**config.mk**
```make
export PLATFORM = asap7
export DESIGN_NAME = ex_stage
export DESIGN_NICKNAME = d
export VERILOG_FILES = /design/src/rtl/rv_ex_pkg.sv /design/src/rtl/ex_shifter.sv /design/src/rtl/ex_stage.sv
export SDC_FILE = /design/constraint.sdc
export NUM_CORES = 1
export LEC_CHECK = 0
export ABC_CLOCK_PERIOD_IN_PS = 990
export BUFFER_PORTS_ARGS = -buffer_cell BUFx4_ASAP7_75t_R
export CORE_UTILIZATION = 35
export CORNER = BC
export CTS_CLUSTER_SIZE = 20
export DETAILED_ROUTE_END_ITERATION = 6
export PLACE_DENSITY = 0.55
export SYNTH_ARGS = -nofsm -noshare
export SYNTH_HDL_FRONTEND = slang
export SYNTH_SLANG_ARGS = --single-unit
```
**constraint.sdc**
```tcl
# times in ps, capacitances in fF
create_clock -name clk -period 990 [get_ports clk]
set_input_delay 49.5 -clock clk [delete_from_list [all_inputs] [get_ports clk]]
set_output_delay 49.5 -clock clk [all_outputs]
set_load 1 [all_outputs]
```
**src/rtl/rv_ex_pkg.sv**
```systemverilog
// Shared encodings and FSM state type for the execute stage.
package rv_ex_pkg;

  localparam logic [6:0] OP_LUI    = 7'b0110111;
  localparam logic [6:0] OP_AUIPC  = 7'b0010111;
  localparam logic [6:0] OP_JAL    = 7'b1101111;
  localparam logic [6:0] OP_JALR   = 7'b1100111;
  localparam logic [6:0] OP_BRANCH = 7'b1100011;
  localparam logic [6:0] OP_LOAD   = 7'b0000011;
  localparam logic [6:0] OP_STORE  = 7'b0100011;
  localparam logic [6:0] OP_IMM    = 7'b0010011;
  localparam logic [6:0] OP_REG    = 7'b0110011;

  // ALU funct3
  localparam logic [2:0] F3_ADD  = 3'b000;
  localparam logic [2:0] F3_SLL  = 3'b001;
  localparam logic [2:0] F3_SLT  = 3'b010;
  localparam logic [2:0] F3_SLTU = 3'b011;
  localparam logic [2:0] F3_XOR  = 3'b100;
  localparam logic [2:0] F3_SR   = 3'b101;
  localparam logic [2:0] F3_OR   = 3'b110;
  localparam logic [2:0] F3_AND  = 3'b111;

  // Branch funct3
  localparam logic [2:0] F3_BEQ  = 3'b000;
  localparam logic [2:0] F3_BNE  = 3'b001;
  localparam logic [2:0] F3_BLT  = 3'b100;
  localparam logic [2:0] F3_BGE  = 3'b101;
  localparam logic [2:0] F3_BLTU = 3'b110;
  localparam logic [2:0] F3_BGEU = 3'b111;

  // Load/store size funct3
  localparam logic [2:0] F3_B  = 3'b000;
  localparam logic [2:0] F3_H  = 3'b001;
  localparam logic [2:0] F3_W  = 3'b010;
  localparam logic [2:0] F3_D  = 3'b011;
  localparam logic [2:0] F3_BU = 3'b100;
  localparam logic [2:0] F3_HU = 3'b101;
  localparam logic [2:0] F3_WU = 3'b110;

  localparam logic [6:0] F7_BASE = 7'b0000000;
  localparam logic [6:0] F7_ALT  = 7'b0100000;

  typedef enum logic [1:0] {
    ST_IDLE  = 2'd0,
    ST_SHIFT = 2'd1,
    ST_DONE  = 2'd2
  } ex_state_e;

endpackage

```
**src/rtl/ex_shifter.sv**
```systemverilog
// Iterative shifter: moves up to SHIFT_STEP bits per cycle until the
// remaining amount reaches zero. 'done' flags the cycle whose step finishes.
module ex_shifter #(
  parameter int XLEN       = 32,
  parameter int SHIFT_STEP = 1
) (
  input  logic                     clk,
  input  logic                     rst_n,
  input  logic                     load,
  input  logic                     start,
  input  logic [XLEN-1:0]          data,
  input  logic [$clog2(XLEN)-1:0]  amount,
  input  logic                     right,
  input  logic                     arith,
  output logic [XLEN-1:0]          result,
  output logic                     done
);

  localparam int AW = $clog2(XLEN);
  localparam logic [AW:0] STEP = (AW+1)'(SHIFT_STEP);

  logic [XLEN-1:0] data_q;
  logic [AW-1:0]   rem_q;
  logic            right_q;
  logic            arith_q;
  logic [AW:0]     step_amt;

  // Step size for this cycle: the full step, or whatever is left.
  always_comb begin
    step_amt = STEP;
    if ({1'b0, rem_q} < STEP) step_amt = {1'b0, rem_q};
    if (right_q) begin
      if (arith_q) result = $unsigned($signed(data_q) >>> step_amt);
      else         result = data_q >> step_amt;
    end else begin
      result = data_q << step_amt;
    end
    done = start && (rem_q != '0) && ({1'b0, rem_q} <= STEP);
  end

  // Operand capture on load, then one step per cycle while start is held.
  always_ff @(posedge clk) begin
    if (!rst_n) begin
      data_q  <= '0;
      rem_q   <= '0;
      right_q <= 1'b0;
      arith_q <= 1'b0;
    end else if (load) begin
      data_q  <= data;
      rem_q   <= amount;
      right_q <= right;
      arith_q <= arith;
    end else if (start && (rem_q != '0)) begin
      data_q <= result;
      rem_q  <= rem_q - step_amt[AW-1:0];
    end
  end

endmodule

```
**src/rtl/ex_stage.sv**
```systemverilog
// Handshaked RV32I/RV64I execute stage with iterative shifts.
//
//   state    | meaning
//   ST_IDLE  | empty, ready for a bundle
//   ST_SHIFT | shifter iterating, input blocked
//   ST_DONE  | result valid, held until out_ready
module ex_stage
  import rv_ex_pkg::*;
#(
  parameter int XLEN       = 32,
  parameter int SHIFT_STEP = 1
) (
  input  logic            clk,
  input  logic            rst_n,
  input  logic            in_valid,
  output logic            in_ready,
  input  logic [31:0]     ir,
  input  logic [XLEN-1:0] imm,
  input  logic [XLEN-1:0] a,
  input  logic [XLEN-1:0] b,
  input  logic [XLEN-1:0] pc,
  output logic            out_valid,
  input  logic            out_ready,
  output logic [31:0]     ir_res,
  output logic [XLEN-1:0] alu_res,
  output logic            comp_res,
  output logic [XLEN-1:0] pc_res,
  output logic [XLEN-1:0] b_res,
  output logic            illegal
);

  localparam int AW = $clog2(XLEN);

  ex_state_e       state;
  logic [6:0]      opcode;
  logic [2:0]      f3;
  logic [6:0]      f7;
  logic [XLEN-1:0] op2;
  logic [XLEN-1:0] d_alu;
  logic [XLEN-1:0] d_pc;
  logic            d_comp;
  logic            d_illegal;
  logic            d_shift;
  logic            d_right;
  logic            d_arith;
  logic [AW-1:0]   d_shamt;
  logic            f7_ok;
  logic            accept;
  logic            sh_load;
  logic [XLEN-1:0] sh_result;
  logic            sh_done;
  logic            unused_bits;

  assign opcode      = ir[6:0];
  assign f3          = ir[14:12];
  assign f7          = ir[31:25];
  assign unused_bits = ^{ir[24:15], ir[11:7]};

  assign in_ready  = rst_n && ((state == ST_IDLE) || ((state == ST_DONE) && out_ready));
  assign out_valid = (state == ST_DONE);
  assign accept    = in_valid && in_ready;
  assign sh_load   = accept && d_shift && (d_shamt != '0);

  // Decode and single-cycle result for the bundle currently on the inputs.
  always_comb begin
    d_alu     = '0;
    d_comp    = 1'b0;
    d_pc      = pc + XLEN'(4);
    d_illegal = 1'b0;
    d_shift   = 1'b0;
    d_right   = 1'b0;
    d_arith   = 1'b0;
    op2       = (opcode == OP_REG) ? b : imm;
    d_shamt   = op2[AW-1:0];
    // RV64 immediate shifts carry shamt[5] in bit 25, so only six bits are funct.
    if ((opcode == OP_IMM) && (XLEN == 64))
      f7_ok = (ir[31:26] == 6'b000000) || (ir[31:26] == 6'b010000);
    else
      f7_ok = (f7 == F7_BASE) || (f7 == F7_ALT);

    case (opcode)
      OP_LUI:   d_alu = imm;
      OP_AUIPC: d_alu = pc + imm;
      OP_JAL: begin
        d_alu = pc + XLEN'(4);
        d_pc  = pc + imm;
      end
      OP_JALR: begin
        if (f3 == 3'b000) begin
          d_alu = pc + XLEN'(4);
          d_pc  = (a + imm) & ~XLEN'(1);
        end else begin
          d_illegal = 1'b1;
        end
      end
      OP_BRANCH: begin
        case (f3)
          F3_BEQ:  d_comp = (a == b);
          F3_BNE:  d_comp = (a != b);
          F3_BLT:  d_comp = ($signed(a) < $signed(b));
          F3_BGE:  d_comp = ($signed(a) >= $signed(b));
          F3_BLTU: d_comp = (a < b);
          F3_BGEU: d_comp = (a >= b);
          default: d_illegal = 1'b1;
        endcase
        if (d_comp) d_pc = pc + imm;
      end
      OP_LOAD: begin
        if ((f3 == F3_B) || (f3 == F3_H) || (f3 == F3_W) || (f3 == F3_BU) ||
            (f3 == F3_HU) || ((XLEN == 64) && ((f3 == F3_D) || (f3 == F3_WU))))
          d_alu = a + imm;
        else
          d_illegal = 1'b1;
      end
      OP_STORE: begin
        if ((f3 == F3_B) || (f3 == F3_H) || (f3 == F3_W) || ((XLEN == 64) && (f3 == F3_D)))
          d_alu = a + imm;
        else
          d_illegal = 1'b1;
      end
      OP_IMM, OP_REG: begin
        // For OP_IMM the upper bits are immediate except on shifts.
        if (((opcode == OP_REG) || (f3 == F3_SLL) || (f3 == F3_SR)) && !f7_ok) begin
          d_illegal = 1'b1;
        end else begin
          case (f3)
            F3_ADD:  d_alu = ((opcode == OP_REG) && ir[30]) ? a - op2 : a + op2;
            F3_SLT: begin
              d_comp = ($signed(a) < $signed(op2));
              d_alu  = XLEN'(d_comp);
            end
            F3_SLTU: begin
              d_comp = (a < op2);
              d_alu  = XLEN'(d_comp);
            end
            F3_XOR:  d_alu = a ^ op2;
            F3_OR:   d_alu = a | op2;
            F3_AND:  d_alu = a & op2;
            F3_SLL:  d_shift = 1'b1;
            default: begin
              d_shift = 1'b1;
              d_right = 1'b1;
              d_arith = ir[30];
            end
          endcase
        end
      end
      default: d_illegal = 1'b1;
    endcase

    if (d_illegal) begin
      d_alu   = '0;
      d_comp  = 1'b0;
      d_pc    = pc + XLEN'(4);
      d_shift = 1'b0;
    end
  end

  ex_shifter #(
    .XLEN       (XLEN),
    .SHIFT_STEP (SHIFT_STEP)
  ) u_shifter (
    .clk    (clk),
    .rst_n  (rst_n),
    .load   (sh_load),
    .start  (state == ST_SHIFT),
    .data   (a),
    .amount (d_shamt),
    .right  (d_right),
    .arith  (d_arith),
    .result (sh_result),
    .done   (sh_done)
  );

  // FSM and result registers; a zero-amount shift passes 'a' through directly.
  always_ff @(posedge clk) begin
    if (!rst_n) begin
      state    <= ST_IDLE;
      ir_res   <= '0;
      alu_res  <= '0;
      comp_res <= 1'b0;
      pc_res   <= '0;
      b_res    <= '0;
      illegal  <= 1'b0;
    end else if (accept) begin
      ir_res   <= ir;
      alu_res  <= d_shift ? a : d_alu;
      comp_res <= d_comp;
      pc_res   <= d_pc;
      b_res    <= b;
      illegal  <= d_illegal;
      state    <= sh_load ? ST_SHIFT : ST_DONE;
    end else if ((state == ST_SHIFT) && sh_done) begin
      alu_res <= sh_result;
      state   <= ST_DONE;
    end else if ((state == ST_DONE) && out_ready) begin
      state <= ST_IDLE;
    end
  end

endmodule

```
; Word level (Yosys, flattened, before mapping)
; Cells that the tools add are included.
[word_totals]
inputBits = 164
ff_bits = 171
out_inout_bits = 132
[classes]
n_eq_ne = 21
magnitude_cmp = 8
n_reduce_logical = 32
n_mux = 49
n_bitwise = 3
n_addsub = 6
shift = 3
[op_table]
columns = operator, n
row1 = two-way mux 32 bit, 17
row2 = one-hot mux 32 bit (7 select lines), 1
row3 = one-hot mux 32 bit (6 select lines), 1
row4 = less-than comparator 32 bit, 4
row5 = adder 32 bit, 3
row6 = one-hot mux 32 bit (3 select lines), 1
row7 = >= comparator 32 bit, 2
row8 = "adder 32 x 3 -> 32 bit, second input constant", 1
row9 = AND 32 bit, 1
row10 = == test 32 bit, 1
row11 = != test 32 bit, 1
row12 = bitwise OR 32 bit, 1
row13 = left shift 32 x 5 -> 32 bit, 1
row14 = right shift 32 x 5 -> 32 bit, 1
row15 = >>> shifter 32 x 5 -> 32 bit, 1
row16 = subtractor 32 bit, 1
row17 = XOR 32 bit, 1
row18 = "== test 7 x 6 -> 1 bit, second input constant", 4
row19 = "== test 7 bit, second input constant", 3
row20 = two-way mux 1 bit, 18
row21 = two-way mux 5 bit, 3
row22 = "== test 7 x 5 -> 1 bit, second input constant", 2
row23 = "== test 3 bit, second input constant", 4
row24 = one-hot mux 1 bit (6 select lines), 2
row25 = 23 further kinds, 47

; Longest topological paths before layout
; Gate-level depths: netlist (run 1).
[logic_depth]
ltp_word = 12
ltp_mapped = 17
mapped_depth_nobuf = 16

; By module
; A second synthesis (run 1) with hierarchy kept.
[unflattened]
cells_unflattened = 2896
hier_area_um2 = 325.644
[modules_own_cells]
columns = module, instances, cells_per_inst, seq_area_each_um2, area_per_inst_um2
row1 = ex_stage, 1, 2505, 38.491, 282.560
row2 = ex_shifter, 1, 391, 11.372, 43.084

; Least setup slack after synthesis (run 1)
; OpenSTA, ideal clock, no wires.
[synth_timing]
path_type = input to register
from = input ir[4]
to = register alu_res[17]
path_slack_ps = 582.1
path_stages = 16
setup_ps = 10.1
arrival_time_ps = 397.8
path_buffers = 3
cell_sequence = BUFx2 > INVx2 > OR5x1 > BUFx3 > BUFx4f > NAND2x1 > AND4x1 > AND2x2 > AND2x2 > AND5x1 > OA31x2 > OA211x2 > XOR2x2 > AO32x1 > AO221x1 > OA211x2
[synth_via]
elab_chain_len = 10
elab_cells_between_ends = 33
[synth_rtl]
columns = element, line_no
row1 = start: declaration, ex_stage.sv:17  ; input logic [31:0] ir,
row2 = == test 7 x 6 -> 1 bit, -
row3 = two-way mux 32 bit, ex_stage.sv:73  ; op2 = (opcode == OP_REG) ? b : imm;
row4 = adder 32 bit / subtractor 32 bit (equally long branches), ex_stage.sv:127  ; F3_ADD: d_alu = ((opcode == OP_REG) && ir[30]) ? a - op2 : a + op2;
row5 = two-way mux 32 bit, ex_stage.sv:127
row6 = one-hot mux 32 bit (6 select lines), ex_stage.sv:126  ; case (f3)
row7 = two-way mux 32 bit, ex_stage.sv:123  ; if (((opcode == OP_REG) || (f3 == F3_SLL) || (f3 == F3_SR)) && !f7_ok) begin
row8 = one-hot mux 32 bit (7 select lines), ex_stage.sv:81  ; case (opcode)
row9 = two-way mux 32 bit, ex_stage.sv:151  ; if (d_illegal) begin
row10 = two-way mux 32 bit (*), ex_stage.sv:187  ; alu_res <= d_shift ? a : d_alu;
row11 = two-way mux 32 bit (*), ex_stage.sv:185  ; end else if (accept) begin
row12 = end signal: assignment, ex_stage.sv:187
row13 = end signal: assignment, ex_stage.sv:194  ; alu_res <= sh_result;
row14 = end: declaration, ex_stage.sv:25  ; output logic [XLEN-1:0] alu_res,
; Every way passes the cells marked *; elsewhere a longest branch is shown, timed or not.
; A chain may end at the register's enable or synchronous reset.

; Worst setup path after layout (run 1)
[layout_timing]
from = input ir[3]
to = register u_shifter.data_q[11]
[layout_via]
elab_chain_len = 10
elab_cells_between_ends = 25
[layout_rtl]
columns = element, line_no
row1 = == test 7 x 6 -> 1 bit, "ex_stage.sv:73, ex_stage.sv:81, ex_stage.sv:123"
row2 = logical OR 1 bit (2 in series), ex_stage.sv:123
row3 = logical AND 1 bit, ex_stage.sv:123
row4 = two-way mux 1 bit, ex_stage.sv:123
row5 = one-hot mux 1 bit (6 select lines) / two-way mux 1 bit (equally long branches), ex_stage.sv:81
row6 = two-way mux 1 bit, ex_stage.sv:151
row7 = logical AND 1 bit, ex_stage.sv:62  ; assign sh_load = accept && d_shift && (d_shamt != '0);
row8 = logical AND 1 bit (*), ex_stage.sv:62
row9 = two-way mux 32 bit / nonzero test 2 bit (equally long branches), -
row10 = end signal: assignment, ex_shifter.sv:49  ; data_q <= data;
row11 = end signal: assignment, ex_shifter.sv:54  ; data_q <= result;
row12 = end: declaration, ex_shifter.sv:22  ; logic [XLEN-1:0] data_q;
; Marked as above.

==> flow_summary.yaml, run 1 <==
run_status:
  outcome: "finished clean"
clock_tree:
  cts_buffers: 17
  tritoncts: "built"
  clock-sinks: 171
  ctsRootBufferMaster: "BUFx8"
  insertion_delay_ps: 68
  clkSlewWorstSetupHoldPaths_ps: 12
  cts_max_path_buffers: 2
  cts_resized: 0
  cts_htree_levels: 4
  cts_setup_buffers: 0
  ctsHoldBuffers: 41
critical_path:
  path_buf_inv: 5
  r2r_end: "u_shifter.data_q[11]"
  critPathKind: "input pin to register"
  crit_cells: 14
  r2r_start: "state[0]"
  cp-startpoint: "ir[3]"
  cp_top_family: "compound AO/OA/AOI/OAI gates"
  worst-r2r-cell-count: 8
  endpoint: "u_shifter.data_q[11]"
  start_kind: "input pin"
  path_cells: "BUFx2 -> BUFx4 -> OR2x2 -> OR5x2 -> BUFx6f -> AND2x2 -> AO21x1 -> OR5x1 -> NAND3x1 -> BUFx3 -> INVx1 -> AO21x1 -> OA211x2 -> OA21x2"
  crit_path_top_delay_cell: "INVx1"
  cp_data_arrival_time_ps: 699
  cp.required_ps: 1046
  worstSetupEndpointType: "register"
  crit_top_cell: "AO21x1"
  cpPeakStageDelay_ps: 107
  r2r_setup_slack_ps: 413
  cp_max_fo: 139
power_and_ir_drop:
  combPwrFrac_pct: 42.6
  switchingPower_w: 0.000353
  cellPowerDensity_mw_per_mm2: 2990
  p_int_w: 0.000716
  ir_drop_mv: 1.90
  p_sw_share_pct: 33.0
  clkPwrFrac_pct: 30.9
  seqPwrFrac_pct: 26.6
  leakage_nw: 249
routing:
  drtIter0Drc: 928
  via_per_inst: 9.08
  drc: 0
  post_drt_wl_per_cell_um: 3.51
  finalWirelength_um: 11700
  dr.pass1.iters: 6
  drt.antenna.violating_nets: 0
  vias: 30400
sta:
  setup_viol: 0
  fin_crit_sh_pct: 64.9
  finalHoldViolCount: 0
  drv_slew: 0
  min_period_ps: 643
  fin_worst_skew_ps: 15.2
  timing.fmax_mhz: 1560
  finalSetupTns_ps: 0
  relSlewSlack_pct: 6.53
  worst_pin_slew_ps: 299
  grt_setup_unrepaired: "false"
layout:
  final_cell_mix: "AO21x1 (329), BUFx4 (295), INVx1 (286)"
  fillers: 4626
  nets: 3218
  areaGrowthSynthToFinish_pct: 10.6
  drive_gt1_share_pct: 43.1
  final_cells: 3346
  seqCellArea_um2: 49.9
  diodes: 0
  multi_input_area_um2: 243
  layout_commonest_cell: "AO21x1"
run:
  cap_violations: 0
die:
  io_pins: 296
  die_h_um: 32.4
  start_util_pct: 35.2
  die_area_mm2: 0.00105
  row_count: 112
  dieWidth_um: 32.4
  design.core.area_um2: 918
place:
  dp_hpwl_um: 9080
  post-place-cells: 3247
  io_buffers: 295
  place_congestion: 0.674
yosys:
  synth_area_per_cell_um2: 0.111
  synth_area_um2: 323
  syn_nets: 3071
  yosysWarnings: 1
  ys_ff_latch: 171
  syn_inst: 2905
  synth.distinct_cells: 44
  seq_area_frac_synth_pct: 15.4
global_route:
  grt_remaining_overflow: 0
  grt_pass1_vias: 25700
  grt.total_usage_pct: 12.9
  grt_max_degree: 140
  grt_pass1_wl_um: 16300
hold_path:
  hold_path.class: "input pin to register"
state kept, by name (all words and copies together), names as in the netlist:
register,flops
u_shifter.arith_q,1
alu_res,32
u_shifter.data_q,32
b_res,32
ir_res,32
u_shifter.rem_q,5
illegal,1
comp_res,1
u_shifter.right_q,1
pc_res,32
state,2
metal layers:
metal | vias to the layer above | track usage, % | wire (um) | share of wire [%]
M5 | 8 | 4.56 | 640 | 5.5
M1 | 10700 | - | - | -
M2 | 16600 | 30.3 | 4280 | 36
M4 | 382 | 4.18 | 1550 | 13
M6 | 0 | 0 | 4 | 0.034
M7 | - | 0 | 0 | 0
M3 | 2659 | 24.2 | 5260 | 45
worst min path at each step:
stage,from,end,slack (ps),cells after the start
2_1_floorplan,alu_res[0],alu_res[0],42,2
3_3_place_gp,pc_res[6],pc_res[6],44,2
3_5_place_dp,pc_res[6],pc_res[6],44,2
4_1_cts,b[24],b_res[24],0.2,3
5_1_grt,b[13],b_res[13],0.3,3
6_report,ir[24],ir_res[24],2,3
power by group through the flow:
stage / combinational [W] / sequential, W / clock (W)
floorplan: 0.000343 / 0.000291 / 0
global placement: 0.000442 / 0.000292 / 0
detailed placement: 0.000443 / 0.000292 / 0
CTS: 0.000448 / 0.000284 / 0.000333
global route: 0.000468 / 0.000284 / 0.000342
finish: 0.000455 / 0.000284 / 0.000330
cell families (layout without fill, tap and decap cells):
group	count (synthesis)	in the layout	synth area share [%]
simple gates	918	918	25.6
compound gates	962	962	34.4
buf+inv	533	693	9.53
fa+ha+maj	109	109	4.47
flops	171	171	15.4
xor+xnor	212	212	10.5
synthesized netlist by cell type (all sizes together):
| master | n | area (um2) |
|---|---|---|
| AND2 | 255 | 22.3 |
| AND3 | 201 | 17.6 |
| AND4 | 68 | 6.94 |
| AND5 | 7 | 0.816 |
| AO21 | 329 | 28.8 |
| AO211 | 4 | 0.933 |
| AO22 | 34 | 4.46 |
| AO221 | 133 | 19.4 |
| AO222 | 10 | 1.75 |
| AO31 | 7 | 1.63 |
| AO32 | 59 | 6.88 |
| AOI21 | 39 | 4.55 |
| AOI211 | 34 | 5.95 |
| AOI22 | 13 | 1.90 |
| AOI221 | 5 | 1.02 |
| BUF | 246 | 18.2 |
| DFFHQN | 171 | 49.9 |
| FA | 2 | 0.408 |
| INV | 287 | 12.6 |
| MAJ | 107 | 14.0 |
| NAND2 | 149 | 13.0 |
| NAND3 | 5 | 0.802 |
| NOR2 | 57 | 4.99 |
| NOR3 | 4 | 0.642 |
| OA21 | 123 | 12.6 |
| OA211 | 129 | 15.0 |
| OA22 | 2 | 0.292 |
| OA221 | 3 | 0.700 |
| OA222 | 1 | 0.175 |
| OA31 | 7 | 1.53 |
| OA33 | 1 | 0.146 |
| OAI21 | 23 | 2.68 |
| OAI22 | 6 | 0.875 |
| OR2 | 52 | 4.55 |
| OR3 | 94 | 8.22 |
| OR4 | 22 | 2.25 |
| OR5 | 4 | 0.467 |
| XNOR2 | 95 | 15.3 |
| XOR2 | 117 | 18.8 |
worst min-delay path, cell delays in order:
cell	delay, ps
BUFx2	10
BUFx4	17
AO21x1	14
cell type report:
class	count	share of cell area (%)
Multi-Input combinational cell	2201	67.9
Sequential cell	171	14.0
Clock inverter	8	0.355
Inverter	287	3.52
Timing Repair Buffer	374	10.1
Clock buffer	24	1.87
Tap cell	281	2.29
metrics by stage:
stage               setup slack, ps  instance area, um2  utilization [%]  hold WS (ps)  total power (W)
finish                          347                 357             38.9          1.89          0.00107
global route                    345                 357             38.9         0.312          0.00109
CTS                             397                 355             38.7         0.152          0.00107
detailed placement              325                 345             37.5          43.8         0.000735
global placement                330                 345             37.5          43.7         0.000733
floorplan                       582                 323                -          41.8         0.000635
No activity file was read; power rests on OpenSTA's default activity.
==> run 2: changes to the inputs <==
- ABC_CLOCK_PERIOD_IN_PS: 990 -> 625
- clock period: 990 -> 625 ps (I/O delays scaled with it)
==> flow_summary.yaml, run 2 (synthesis results as in run 1) <==
run_status:
  outcome: "finished clean"
sta:
  min_period_ps: 488
  relSlewSlack_pct: 27.7
  fin_worst_skew_ps: 27.8
  timing.fmax_mhz: 2050
  setup_viol: 0
  drv_slew: 0
  fin_crit_sh_pct: 78.0
  finalHoldViolCount: 0
  fin_ws_ps: 137
  worst_pin_slew_ps: 231
  grt_setup_unrepaired: "false"
  finalSetupTns_ps: 0
clock_tree:
  clkSlewWorstSetupHoldPaths_ps: 16
  clock-sinks: 171
  cts_setup_buffers: 0
  insertion_delay_ps: 82
  cts_buffers: 17
  cts_htree_levels: 4
  cts_max_path_buffers: 2
  ctsRootBufferMaster: "BUFx8"
  tritoncts: "built"
place:
  pre_cts_slack_ps: 108
  place_congestion: 0.653
  dp_hpwl_um: 9150
  io_buffers: 295
global_route:
  grt_max_degree: 119
  grt.total_usage_pct: 13.3
  grt_remaining_overflow: 0
  grt_pass1_vias: 27100
  grt_pass1_wl_um: 16800
critical_path:
  cp_data_arrival_time_ps: 551
  start_kind: "input pin"
  path_buf_inv: 4
  cp_top_family: "simple AND/OR/NAND/NOR gates"
  cpPeakStageDelay_ps: 77
  critPathKind: "input pin to register"
  crit_path_top_delay_cell: "OR5x2"
  cp.required_ps: 689
  cp_max_fo: 64
  path_cells: "BUFx2 -> BUFx2 -> BUFx4 -> OR2x2 -> OR5x2 -> BUFx6f -> NAND2x1 -> AND4x1 -> AND2x2 -> AND3x1 -> AO21x1 -> AO221x1 -> AOI21x1 -> AO21x1 -> XNOR2x1 -> AO221x1 -> OA211x2"
  r2r_setup_slack_ps: 183
  worstSetupEndpointType: "register"
layout:
  final_cell_mix: "AO21x1 (329), BUFx4 (295), INVx1 (286)"
  areaGrowthSynthToFinish_pct: 14.5
  diodes: 0
  drive_gt1_share_pct: 45.9
  fillers: 4621
  layout_commonest_cell: "AO21x1"
  nets: 3381
die:
  die_area_mm2: 0.00105
  design.core.area_um2: 918
  io_pins: 296
  die_h_um: 32.4
  start_util_pct: 35.2
  dieWidth_um: 32.4
  row_count: 112
hold_path:
  hold_path.class: "input pin to register"
routing:
  via_per_inst: 8.91
  drtIter0Drc: 1170
  finalWirelength_um: 12000
  post_drt_wl_per_cell_um: 3.42
  drc: 0
  drt.antenna.violating_nets: 0
  dr.pass1.iters: 5
  vias: 31200
run:
  cap_violations: 0
power_and_ir_drop:
  ir_drop_mv: 3.42
  leakage_nw: 258
  cellPowerDensity_mw_per_mm2: 4780
[run 2: cell count changes in the layout (fill, tap and decap cells not counted), sizes merged]
cell and delta:
BUF +162
[run 2: where the power goes]
| part | switching, W | internal (W) |
|---|---|---|
| clock | 0.000213 | 0.000360 |
| combinational | 0.000355 | 0.000389 |
| sequential | 0.00000704 | 0.000442 |
[run 2: layout make-up]
cell class                 instances  area [um2]  area share [%]
multi-input combinational       2201         243            65.6
sequential                       171        49.9            13.5
timing repair buffer             537        48.2            13.0
inverter                         287        12.6            3.40
tap                              281        8.19            2.21
clock buffer                      23        7.20            1.95
clock inverter                     8        1.36           0.366
[run 2: worst reg2reg max path: stages, from the launching register on]
cell      delay, ps
DFFHQNx1         45
OA211x2          46
AND2x2           68
NAND3x1          42
INVx1             9
BUFx3            29
AO21x1           96
OA211x2          67
OA21x2           18
[run 2: repair_timing]
action                    4_1_cts  5_1_grt
resized for setup               0        0
hold buffers                  220        3
hold endpoints to repair       78        3
[run 2: final timing paths]
check	start	end	cells after the start
max	ir[3]	alu_res[28]	17
min	pc[3]	pc_res[3]	4
max reg2reg	state[0]	u_shifter.data_q[25]	8
min reg2reg	pc_res[9]	pc_res[9]	2
[run 2: per-stage QoR]
| step | util [%] | area, um2 | power [W] | hold slack [ps] | cells |
|---|---|---|---|---|---|
| after detailed placement | 37.6 | 345 | 0.00116 | 43.6 | 3254 |
| final | 40.3 | 370 | 0.00177 | 3.42 | 3508 |
| after global routing | 40.3 | 370 | 0.00181 | 0.498 | 3508 |
| after global placement | 37.6 | 345 | 0.00116 | 43.8 | 3254 |
| after CTS | 40.3 | 370 | 0.00176 | 0.108 | 3505 |
| after floorplan | - | 323 | 0.00101 | 34.8 | 2905 |
[run 2: routing by layer]
metal | vias to the layer above | GRT usage [%] | wire length, um
M7 | - | 0.117 | 13
M6 | 2 | 0 | 5
M5 | 14 | 4.56 | 641
M4 | 407 | 4.45 | 1640
M3 | 2688 | 25.3 | 5460
M2 | 17100 | 30.6 | 4240
M1 | 11100 | - | -
